--- src/rtl/ddr4_dqsw_wrlvl_ctrl_pkg.sv ---
`default_nettype none
// ============================================================================
// Module   : ddr4_dqsw_pkg
// Purpose  : Shared types and constants for the DDR4 DQSW write-leveling
//            sequencer: FSM state encoding, strobe patterns, tap width and a
//            counter-width helper.
// Ports    : none (package)
// Options  : DQSW_EYE_MON_EN (uses ST_CLR / ST_EYEWAIT)
// Revision : 1.0 - initial release
// ============================================================================
package ddr4_dqsw_pkg;

  localparam int TAP_W = 8;

  // Strobe slot cycle 0 drives a single DQS edge with the output enabled
  localparam logic [1:0] C_TX_STROBE = 2'b01;
  localparam logic [1:0] C_OE_STROBE = 2'b11;
  localparam logic [1:0] C_TX_IDLE   = 2'b00;
  localparam logic [1:0] C_OE_IDLE   = 2'b00;

  // ST_FINISH / ST_FAIL name the two outcomes resolved on the DECIDE edge;
  // the sequencer returns straight to ST_IDLE so BUSY falls with DONE/ERROR.
  typedef enum logic [3:0] {
    ST_IDLE    = 4'd0,
    ST_LOAD    = 4'd1,
    ST_SETTLE  = 4'd2,
    ST_STROBE  = 4'd3,
    ST_DECIDE  = 4'd4,
    ST_STEP    = 4'd5,
    ST_FINISH  = 4'd6,
    ST_FAIL    = 4'd7,
    ST_CLR     = 4'd8,
    ST_EYEWAIT = 4'd9
  } state_t;

  // Bits needed to hold the value max_val (at least one bit)
  function automatic int cnt_w(input int max_val);
    return (max_val < 1) ? 1 : $clog2(max_val + 1);
  endfunction

endpackage
`default_nettype wire

--- src/rtl/ddr4_dqsw_wrlvl_ctrl_if.sv ---
`default_nettype none
// ============================================================================
// Module   : ddr4_dqsw_wrlvl_ctrl_if
// Purpose  : Handshake between the PHY training top (master) and the
//            write-leveling sequencer (slave).
// Signals  : start     - one-cycle sweep request (master -> slave)
//            busy      - sweep in progress
//            done      - sticky, edge found
//            error     - sticky, sweep failed
//            tap_out   - tap at which the sweep ended
//            eye_flags - {LATE,EARLY} captured at finish
// Revision : 1.0 - initial release
// ============================================================================
interface ddr4_dqsw_wrlvl_ctrl_if;
  import ddr4_dqsw_pkg::*;

  logic             start;
  logic             busy;
  logic             done;
  logic             error;
  logic [TAP_W-1:0] tap_out;
  logic [1:0]       eye_flags;

  modport master (output start, input busy, done, error, tap_out, eye_flags);
  modport slave  (input start, output busy, done, error, tap_out, eye_flags);

endinterface
`default_nettype wire

--- src/rtl/ddr4_dqsw_wrlvl_ctrl_vote.sv ---
`default_nettype none
// ============================================================================
// Module   : ddr4_dqsw_vote
// Purpose  : Strobe-slot timing and majority vote for one tap. Tracks the
//            cycle within a slot and the slot index, samples the feedback bit
//            RX_LATENCY cycles after each strobe and accumulates the ones.
// Ports    : i_fab_clk, i_arst_n - clock / async active-low reset
//            i_clr       - zero slot position and ones count
//            i_run       - advance slot timing (high in every STROBE cycle)
//            i_rx_bit    - DRAM feedback sample (RX_DATA[0])
//            o_slot_end  - current cycle is the last of its slot
//            o_last_slot - current slot is the final one for this tap
//            o_majority  - ones >= SAMPLE_COUNT/2+1
// Revision : 1.0 - initial release
// ============================================================================
module ddr4_dqsw_vote
  import ddr4_dqsw_pkg::*;
#(
  parameter int SAMPLE_COUNT = 8,
  parameter int STROBE_GAP   = 8,
  parameter int RX_LATENCY   = 4
) (
  input  logic i_fab_clk,
  input  logic i_arst_n,
  input  logic i_clr,
  input  logic i_run,
  input  logic i_rx_bit,
  output logic o_slot_end,
  output logic o_last_slot,
  output logic o_majority
);

  localparam int GAP_W  = cnt_w(STROBE_GAP - 1);
  localparam int SLOT_W = cnt_w(SAMPLE_COUNT - 1);
  localparam int ONES_W = cnt_w(SAMPLE_COUNT);

  localparam logic [GAP_W-1:0]  C_GAP_LAST  = GAP_W'(STROBE_GAP - 1);
  localparam logic [GAP_W-1:0]  C_SAMPLE_AT = GAP_W'(RX_LATENCY);
  localparam logic [SLOT_W-1:0] C_SLOT_LAST = SLOT_W'(SAMPLE_COUNT - 1);
  localparam logic [ONES_W-1:0] C_THRESH    = ONES_W'(SAMPLE_COUNT / 2 + 1);

  logic [GAP_W-1:0]  r_cyc;
  logic [SLOT_W-1:0] r_slot;
  logic [ONES_W-1:0] r_ones;

  always_ff @(posedge i_fab_clk or negedge i_arst_n) begin
    if (!i_arst_n) begin
      r_cyc  <= '0;
      r_slot <= '0;
      r_ones <= '0;
    end else if (i_clr) begin
      r_cyc  <= '0;
      r_slot <= '0;
      r_ones <= '0;
    end else if (i_run) begin
      // Strobe left the IOD in slot cycle 0; its echo is valid RX_LATENCY later
      if (r_cyc == C_SAMPLE_AT) begin
        r_ones <= r_ones + ONES_W'(i_rx_bit);
      end
      if (r_cyc == C_GAP_LAST) begin
        r_cyc  <= '0;
        r_slot <= (r_slot == C_SLOT_LAST) ? '0 : r_slot + SLOT_W'(1);
      end else begin
        r_cyc <= r_cyc + GAP_W'(1);
      end
    end
  end

  assign o_slot_end  = (r_cyc == C_GAP_LAST);
  assign o_last_slot = (r_slot == C_SLOT_LAST);
  assign o_majority  = (r_ones >= C_THRESH);

endmodule
`default_nettype wire

--- src/rtl/ddr4_dqsw_wrlvl_ctrl.sv ---
`default_nettype none
// ============================================================================
// Module   : ddr4_dqsw_wrlvl_ctrl
// Purpose  : Write-leveling sequencer for one DDR4 byte lane. Sweeps the DQSW
//            delay line from tap 0 upward, fires SAMPLE_COUNT strobes per tap,
//            majority-votes the DQ feedback and stops at the first 0->1
//            transition (DONE) or on out-of-range / last tap (ERROR).
// Ports    : i_fab_clk, i_arst_n          - clock / async active-low reset
//            ctrl_if (slave)              - start/busy/done/error/tap_out/eye_flags
//            o_tx_data, o_oe_data         - IOD TX_DATA_0 / OE_DATA_0
//            o_delay_line_load/move/direction, i_delay_line_out_of_range
//            o_eye_monitor_clear_flags, i_eye_monitor_early/late
//            i_rx_data                    - IOD RX_DATA_0, bit 0 is feedback
// Options  : DQSW_EYE_MON_EN - clear and capture the eye monitor after the
//            edge is found (adds 1+SETTLE_CYCLES cycles before DONE)
// Revision : 1.0 - initial release
// ============================================================================
module ddr4_dqsw_wrlvl_ctrl
  import ddr4_dqsw_pkg::*;
#(
  parameter int MAX_TAPS      = 128,
  parameter int SETTLE_CYCLES = 16,
  parameter int SAMPLE_COUNT  = 8,
  parameter int STROBE_GAP    = 8,
  parameter int RX_LATENCY    = 4
) (
  input  logic                         i_fab_clk,
  input  logic                         i_arst_n,
  ddr4_dqsw_wrlvl_ctrl_if.slave        ctrl_if,
  output logic [1:0]                   o_tx_data,
  output logic [1:0]                   o_oe_data,
  output logic                         o_delay_line_load,
  output logic                         o_delay_line_move,
  output logic                         o_delay_line_direction,
  input  logic                         i_delay_line_out_of_range,
  output logic                         o_eye_monitor_clear_flags,
  input  logic                         i_eye_monitor_early,
  input  logic                         i_eye_monitor_late,
  input  logic [1:0]                   i_rx_data
);

  localparam int SET_W = cnt_w(SETTLE_CYCLES - 1);
  localparam logic [SET_W-1:0] C_SETTLE_LAST = SET_W'(SETTLE_CYCLES - 1);
  localparam logic [TAP_W-1:0] C_TAP_LAST    = TAP_W'(MAX_TAPS - 1);

  state_t             r_state;
  logic [TAP_W-1:0]   r_tap;
  logic [SET_W-1:0]   r_settle_cnt;
  logic               r_seen_zero;
  logic               r_busy;
  logic               r_done;
  logic               r_error;
  logic [TAP_W-1:0]   r_tap_out;
  logic [1:0]         r_tx;
  logic [1:0]         r_oe;
  logic               r_load;
  logic               r_move;
  logic               r_dir;

  logic w_slot_end;
  logic w_last_slot;
  logic w_majority;
  logic w_vote_clr;
  logic w_vote_run;
  logic w_edge_found;
  logic w_fail;

  // Bit 1 of the RX bus carries nothing for write leveling
  logic w_unused_rx;
  assign w_unused_rx = i_rx_data[1];

  // Vote state is held clear while idle (covers START) and on every tap step
  assign w_vote_clr = (r_state == ST_IDLE) || (r_state == ST_STEP);
  assign w_vote_run = (r_state == ST_STROBE);

  ddr4_dqsw_vote #(
    .SAMPLE_COUNT (SAMPLE_COUNT),
    .STROBE_GAP   (STROBE_GAP),
    .RX_LATENCY   (RX_LATENCY)
  ) u_vote (
    .i_fab_clk   (i_fab_clk),
    .i_arst_n    (i_arst_n),
    .i_clr       (w_vote_clr),
    .i_run       (w_vote_run),
    .i_rx_bit    (i_rx_data[0]),
    .o_slot_end  (w_slot_end),
    .o_last_slot (w_last_slot),
    .o_majority  (w_majority)
  );

  // Out-of-range outranks everything; a 1 only counts after some 0 was seen
  assign w_edge_found = !i_delay_line_out_of_range && w_majority && r_seen_zero;
  assign w_fail       = i_delay_line_out_of_range || (r_tap == C_TAP_LAST);

`ifdef DQSW_EYE_MON_EN
  logic       r_eye_clr;
  logic [1:0] r_eye_flags;
`else
  logic w_unused_eye;
  assign w_unused_eye = i_eye_monitor_early ^ i_eye_monitor_late;
`endif

  always_ff @(posedge i_fab_clk or negedge i_arst_n) begin
    if (!i_arst_n) begin
      r_state      <= ST_IDLE;
      r_tap        <= '0;
      r_settle_cnt <= '0;
      r_seen_zero  <= 1'b0;
      r_busy       <= 1'b0;
      r_done       <= 1'b0;
      r_error      <= 1'b0;
      r_tap_out    <= '0;
      r_tx         <= C_TX_IDLE;
      r_oe         <= C_OE_IDLE;
      r_load       <= 1'b0;
      r_move       <= 1'b0;
      r_dir        <= 1'b0;
`ifdef DQSW_EYE_MON_EN
      r_eye_clr    <= 1'b0;
      r_eye_flags  <= 2'b00;
`endif
    end else begin
      case (r_state)
        ST_IDLE: begin
          if (ctrl_if.start) begin
            r_state     <= ST_LOAD;
            r_done      <= 1'b0;
            r_error     <= 1'b0;
            r_tap_out   <= '0;
            r_seen_zero <= 1'b0;
            r_tap       <= '0;
            r_busy      <= 1'b1;
            r_dir       <= 1'b1;
            r_load      <= 1'b1;
`ifdef DQSW_EYE_MON_EN
            r_eye_flags <= 2'b00;
`endif
          end
        end

        ST_LOAD: begin
          r_load       <= 1'b0;
          r_settle_cnt <= '0;
          r_state      <= ST_SETTLE;
        end

        ST_SETTLE: begin
          if (r_settle_cnt == C_SETTLE_LAST) begin
            // First STROBE cycle is slot cycle 0
            r_state <= ST_STROBE;
            r_tx    <= C_TX_STROBE;
            r_oe    <= C_OE_STROBE;
          end else begin
            r_settle_cnt <= r_settle_cnt + SET_W'(1);
          end
        end

        ST_STROBE: begin
          // Outputs are registered, so the pattern is set one cycle ahead
          if (w_slot_end && w_last_slot) begin
            r_state <= ST_DECIDE;
            r_tx    <= C_TX_IDLE;
            r_oe    <= C_OE_IDLE;
          end else if (w_slot_end) begin
            r_tx <= C_TX_STROBE;
            r_oe <= C_OE_STROBE;
          end else begin
            r_tx <= C_TX_IDLE;
            r_oe <= C_OE_IDLE;
          end
        end

        ST_DECIDE: begin
          if (!i_delay_line_out_of_range && !w_majority) begin
            r_seen_zero <= 1'b1;
          end
          if (w_edge_found) begin
`ifdef DQSW_EYE_MON_EN
            r_state   <= ST_CLR;
            r_eye_clr <= 1'b1;
`else
            r_state   <= ST_IDLE;
            r_busy    <= 1'b0;
            r_dir     <= 1'b0;
            r_done    <= 1'b1;
            r_tap_out <= r_tap;
`endif
          end else if (w_fail) begin
            r_state   <= ST_IDLE;
            r_busy    <= 1'b0;
            r_dir     <= 1'b0;
            r_error   <= 1'b1;
            r_tap_out <= r_tap;
          end else begin
            r_state <= ST_STEP;
            r_move  <= 1'b1;
          end
        end

        ST_STEP: begin
          r_move       <= 1'b0;
          r_tap        <= r_tap + TAP_W'(1);
          r_settle_cnt <= '0;
          r_state      <= ST_SETTLE;
        end

`ifdef DQSW_EYE_MON_EN
        ST_CLR: begin
          r_eye_clr    <= 1'b0;
          r_settle_cnt <= '0;
          r_state      <= ST_EYEWAIT;
        end

        ST_EYEWAIT: begin
          // Let the monitor re-accumulate at the found tap before capturing
          if (r_settle_cnt == C_SETTLE_LAST) begin
            r_eye_flags <= {i_eye_monitor_late, i_eye_monitor_early};
            r_state     <= ST_IDLE;
            r_busy      <= 1'b0;
            r_dir       <= 1'b0;
            r_done      <= 1'b1;
            r_tap_out   <= r_tap;
          end else begin
            r_settle_cnt <= r_settle_cnt + SET_W'(1);
          end
        end
`endif

        default: begin
          r_state <= ST_IDLE;
          r_busy  <= 1'b0;
          r_dir   <= 1'b0;
          r_tx    <= C_TX_IDLE;
          r_oe    <= C_OE_IDLE;
          r_load  <= 1'b0;
          r_move  <= 1'b0;
        end
      endcase
    end
  end

  assign ctrl_if.busy            = r_busy;
  assign ctrl_if.done            = r_done;
  assign ctrl_if.error           = r_error;
  assign ctrl_if.tap_out         = r_tap_out;
  assign o_tx_data               = r_tx;
  assign o_oe_data               = r_oe;
  assign o_delay_line_load       = r_load;
  assign o_delay_line_move       = r_move;
  assign o_delay_line_direction  = r_dir;

`ifdef DQSW_EYE_MON_EN
  assign ctrl_if.eye_flags         = r_eye_flags;
  assign o_eye_monitor_clear_flags = r_eye_clr;
`else
  assign ctrl_if.eye_flags         = 2'b00;
  assign o_eye_monitor_clear_flags = 1'b0;
`endif

endmodule
`default_nettype wire
--- src/flat_wrapper.sv ---
// flat-port wrapper written by rule: the top's interface ports become plain ports
module ddr4_dqsw_wrlvl_ctrl_flat import ddr4_dqsw_pkg::*;
#(
  parameter int MAX_TAPS      = 128,
  parameter int SETTLE_CYCLES = 16,
  parameter int SAMPLE_COUNT  = 8,
  parameter int STROBE_GAP    = 8,
  parameter int RX_LATENCY    = 4
)
  (i_fab_clk, i_arst_n, o_tx_data, o_oe_data, o_delay_line_load, o_delay_line_move, o_delay_line_direction, i_delay_line_out_of_range, o_eye_monitor_clear_flags, i_eye_monitor_early, i_eye_monitor_late, i_rx_data, ctrl_if_start, ctrl_if_busy, ctrl_if_done, ctrl_if_error, ctrl_if_tap_out, ctrl_if_eye_flags);
  ddr4_dqsw_wrlvl_ctrl_if ctrl_if_i ();
  input  logic i_fab_clk;
  input  logic i_arst_n;
  output logic [1:0] o_tx_data;
  output logic [1:0] o_oe_data;
  output logic o_delay_line_load;
  output logic o_delay_line_move;
  output logic o_delay_line_direction;
  input  logic i_delay_line_out_of_range;
  output logic o_eye_monitor_clear_flags;
  input  logic i_eye_monitor_early;
  input  logic i_eye_monitor_late;
  input  logic [1:0] i_rx_data;
  input wire logic [$bits(ctrl_if_i.start)-1:0] ctrl_if_start;
  output wire logic [$bits(ctrl_if_i.busy)-1:0] ctrl_if_busy;
  output wire logic [$bits(ctrl_if_i.done)-1:0] ctrl_if_done;
  output wire logic [$bits(ctrl_if_i.error)-1:0] ctrl_if_error;
  output wire logic [$bits(ctrl_if_i.tap_out)-1:0] ctrl_if_tap_out;
  output wire logic [$bits(ctrl_if_i.eye_flags)-1:0] ctrl_if_eye_flags;
  assign ctrl_if_i.start = ctrl_if_start;
  assign ctrl_if_busy = ctrl_if_i.busy;
  assign ctrl_if_done = ctrl_if_i.done;
  assign ctrl_if_error = ctrl_if_i.error;
  assign ctrl_if_tap_out = ctrl_if_i.tap_out;
  assign ctrl_if_eye_flags = ctrl_if_i.eye_flags;
  ddr4_dqsw_wrlvl_ctrl #(.MAX_TAPS(MAX_TAPS), .SETTLE_CYCLES(SETTLE_CYCLES), .SAMPLE_COUNT(SAMPLE_COUNT), .STROBE_GAP(STROBE_GAP), .RX_LATENCY(RX_LATENCY)) u_core (.i_fab_clk(i_fab_clk), .i_arst_n(i_arst_n), .ctrl_if(ctrl_if_i), .o_tx_data(o_tx_data), .o_oe_data(o_oe_data), .o_delay_line_load(o_delay_line_load), .o_delay_line_move(o_delay_line_move), .o_delay_line_direction(o_delay_line_direction), .i_delay_line_out_of_range(i_delay_line_out_of_range), .o_eye_monitor_clear_flags(o_eye_monitor_clear_flags), .i_eye_monitor_early(i_eye_monitor_early), .i_eye_monitor_late(i_eye_monitor_late), .i_rx_data(i_rx_data));
endmodule
--- config.mk ---
export PLATFORM = ihp-sg13g2
export DESIGN_NAME = ddr4_dqsw_wrlvl_ctrl_flat
export DESIGN_NICKNAME = d
export VERILOG_FILES = /design/src/rtl/ddr4_dqsw_wrlvl_ctrl_pkg.sv /design/src/rtl/ddr4_dqsw_wrlvl_ctrl_if.sv /design/src/rtl/ddr4_dqsw_wrlvl_ctrl_vote.sv /design/src/rtl/ddr4_dqsw_wrlvl_ctrl.sv /design/src/flat_wrapper.sv
export SDC_FILE = /design/constraint.sdc
export NUM_CORES = 1
export LEC_CHECK = 0
export CAP_MARGIN = 0
export CORE_AREA = 20 20 140 143
export CTS_BUF_LIST = sg13g2_buf_8 sg13g2_buf_16
export DETAILED_ROUTE_END_ITERATION = 10
export DIE_AREA = 0 0 160 163
export DONT_BUFFER_PORTS = 1
export PLACE_DENSITY = 0.49
export SLEW_MARGIN = 25
export SYNTH_ARGS = -nofsm -noshare
export SYNTH_HDL_FRONTEND = slang
export SYNTH_SLANG_ARGS = --single-unit
export TNS_END_PERCENT = 30
--- constraint.sdc ---
create_clock -name i_fab_clk -period 2.3 [get_ports i_fab_clk]
set_input_delay 0.46 -clock i_fab_clk [delete_from_list [all_inputs] [get_ports i_fab_clk]]
set_output_delay 0.46 -clock i_fab_clk [all_outputs]
set_load 0.03 [all_outputs]
==> qor.txt <==
RSZ-0062 raised after global routing -> false
Post-Route WL -> 7500 µm
Die Y -> 163 µm
commonest non-fill, non-tap cell in the layout -> dfrbpq_1
Metal4 WL post-DR -> 107 µm
Mean Syn Cell Area -> 15.6 µm²
number of nets with antenna violations after routing -> 0
hold wc startpoint -> u_core.r_settle_cnt[3]$_DFFE_PN0P_
Worst path max stage delay -> 0.25 ns
synthesized instance count -> 277
Synth-to-Final Area Change -> 0.252%
fin crit period -> 1.38 ns
cts hold-fix bufs -> 0
Critical Path End Type -> flop
type of the most critical hold path -> flop to flop
count of input and output buffers -> 0
CTS tree -> done
pwr/cell area -> 494 mW/mm²
vias in the first global route -> 2035
Final TNS setup -> 0 ns
highest clock rate -> 725 MHz
leakage -> 0.620 µW
setup violators final -> 0
flops & latches, synth -> 40
Cells on Worst Hold Path -> 2
Max Root-Sink Buffers -> 2
Synth cell types -> 33
root buffer cell -> buf_8
final hold vios -> 0
worst path required time -> 2.35 ns
crit path max-delay cell type -> dfrbpq_1
Clock Pin Slew Worst Setup and Hold Paths -> 0.03 ns
Seq/Total Area, Yosys -> 45.3%
GRT Total Usage -> 4.14%
total power draw -> 2140 µW
Setup Fix Bufs, Post-CTS -> 0
Crit Path Max Fanout -> 8
Worst-Margin Slew -> 0.472 ns
fin nets -> 291
H-tree depth -> 3
WL/cell -> 26.7 µm
# rows -> 31
Reg-to-Reg End -> u_core.ctrl_if.tap_out[6]$_DFFE_PN0P_
Tap Count -> 0
status -> complete, no violations
DRT iter0 DRCs -> 78
DRC Markers -> 0
Post-Syn Area -> 0.00433 mm²
Reg2Reg Setup Slack -> 0.92 ns
max-cap check violation count -> 0
first-pass GRT wire length -> 12300 µm
Detailed Place HPWL -> 5360 µm
gr ovfl total -> 0
via count -> 1900
die area -> 0.0261 mm²
Clock Skew -> 0.00493 ns
clock latency on the worst-skew pair -> 0.17 ns
core area -> 0.0140 mm²
fraction of layout instances using a drive strength above 1 -> 4.98%
crit-path cells -> and4_2, nand3b_1, buf_1, buf_1, a21o_1, nand3_1
CP most frequent cell -> buf_1
CTS sink cnt -> 40
Setup CP Type -> flop to flop
Slew HR -> 81.2%
post-route clock period utilization -> 60.0%
Diodes inserted -> 0
Initial Util -> 30.9%
initial antenna violation count -> 0
Startpoint Class -> flop
largest net degree at the start of global routing -> 41
Die Width -> 160 µm
Worst R2R Path Depth -> 6
Max IR drop VDD -> 3.16 mV
Worst Path Arrival -> 1.43 ns
pins over their fanout limit -> 0
max-slew violation count -> 0
R2R Path Start -> u_core.r_tap[1]$_DFFE_PN0P_
Placer Congestion -> 0.478
TritonCTS Buffers -> 9
Via density -> 6.76
Hold Path End -> u_core.r_settle_cnt[3]$_DFFE_PN0P_
Yosys warnings -> 1
post-CTS sizing -> 0
routed wl Metal3 -> 3350 µm
commonest non-fill, non-tap cells in the layout -> 40 x dfrbpq_1, 26 x nand3_1, 23 x a21oi_1
Top Ports -> 29
Metal2 WL -> 4050 µm
First-pass DRT Iterations -> 4
## Yosys cell counts (all sizes together)
| cell type | n | area share, % |
|---|---|---|
| and2 | 5 | 1.0 |
| nor4 | 2 | 0.50 |
| xor2 | 3 | 1.0 |
| and4 | 1 | 0.38 |
| or3 | 2 | 0.59 |
| nand4 | 17 | 4.3 |
| and3 | 2 | 0.59 |
| or2 | 4 | 0.84 |
| nor3 | 6 | 1.3 |
| tielo | 1 | 0.17 |
| a22oi | 4 | 1.0 |
| mux2 | 1 | 0.42 |
| a21oi | 25 | 5.5 |
| buf | 24 | 7.8 |
| nand2 | 17 | 2.9 |
| dfrbpq | 40 | 45 |
| nand2b | 5 | 1.0 |
| nor2 | 16 | 2.9 |
| nand3b | 7 | 2.1 |
| nand3 | 26 | 5.5 |
| inv | 18 | 2.3 |
| nor2b | 8 | 1.7 |
| xnor2 | 3 | 1.0 |
| a21o | 14 | 4.1 |
| or4 | 1 | 0.34 |
| o21ai | 22 | 4.6 |
| a221oi | 3 | 1.0 |
## worst max-delay path by stage
stage	start	to	slack, ns	depth (start not counted)
3_3_place_gp	u_core.r_tap[1]$_DFFE_PN0P_	u_core.ctrl_if.tap_out[0]$_DFFE_PN0P_	0.91	6
5_1_grt	u_core.r_tap[1]$_DFFE_PN0P_	u_core.ctrl_if.tap_out[5]$_DFFE_PN0P_	0.79	6
3_5_place_dp	i_delay_line_out_of_range	u_core.ctrl_if.tap_out[6]$_DFFE_PN0P_	0.92	4
2_1_floorplan	i_rx_data[0]	u_core.u_vote.r_ones[3]$_DFFE_PN0P_	1.18	4
6_report	u_core.r_tap[1]$_DFFE_PN0P_	u_core.ctrl_if.tap_out[6]$_DFFE_PN0P_	0.92	6
4_1_cts	u_core.r_tap[1]$_DFFE_PN0P_	u_core.ctrl_if.tap_out[6]$_DFFE_PN0P_	0.91	6
## registers in the layout, indices dropped and copies added, names as in the netlist, 3 cells and up
register                cells
u_core.ctrl_if.tap_out      8
u_core.r_tap                8
u_core.r_settle_cnt         4
u_core.u_vote.r_ones        4
u_core.r_state              3
u_core.u_vote.r_cyc         3
u_core.u_vote.r_slot        3
## worst max-delay path, delay by kind of cell (launching register included)
family | cells | cell delay [ns]
buffers and inverters | 2 | 0.36
flip-flops | 1 | 0.25
AND/OR/NAND/NOR | 3 | 0.52
AO/OA/AOI/OAI | 1 | 0.13
## area by class of cell
cell class / count / area [µm²]
Multi-Input combinational cell: 194 / 1920
Clock buffer: 9 / 212
Fill cell: 935 / 9670
Sequential cell: 40 / 1960
Tie cell: 4 / 29.0
Inverter: 18 / 98.0
Timing Repair Buffer: 16 / 116
## per-stage QoR
stage               cells  instance area [µm²]  util [%]  hold slack (ns)  setup WS [ns]
floorplan             280                 4350         -            0.281           1.18
global placement      272                 4120      29.4            0.301          0.911
detailed placement    272                 4120      29.4            0.302          0.921
CTS                   281                 4340      31.0            0.311          0.908
global route          281                 4340      31.0            0.337          0.789
finish                281                 4340      31.0            0.307          0.921
## cell families (layout without fill, tap and decap cells)
kind of cell    Yosys count  after routing  synth area share, %
buf+inv                  42             43                 10.1
mux                       1              1                0.419
other cells               1              4                0.168
simple gates            119            119                 25.8
compound gates           68             68                 16.2
xor+xnor                  6              6                 2.01
flops                    40             40                 45.3
## where the power goes
part | switching [µW] | total [µW] | internal [µW]
combinational | 180 | 333 | 153
sequential | 167 | 1340 | 1170
clock | 186 | 474 | 287
## layer usage
layer,GRT usage (%),up-vias,part of all wire [%]
Metal5,0,-,0
Metal2,9.97,875,54
Metal1,-,1006,-
Metal4,0,0,1.4
Metal3,6.94,19,45
(Power assumes the default switching activity.)
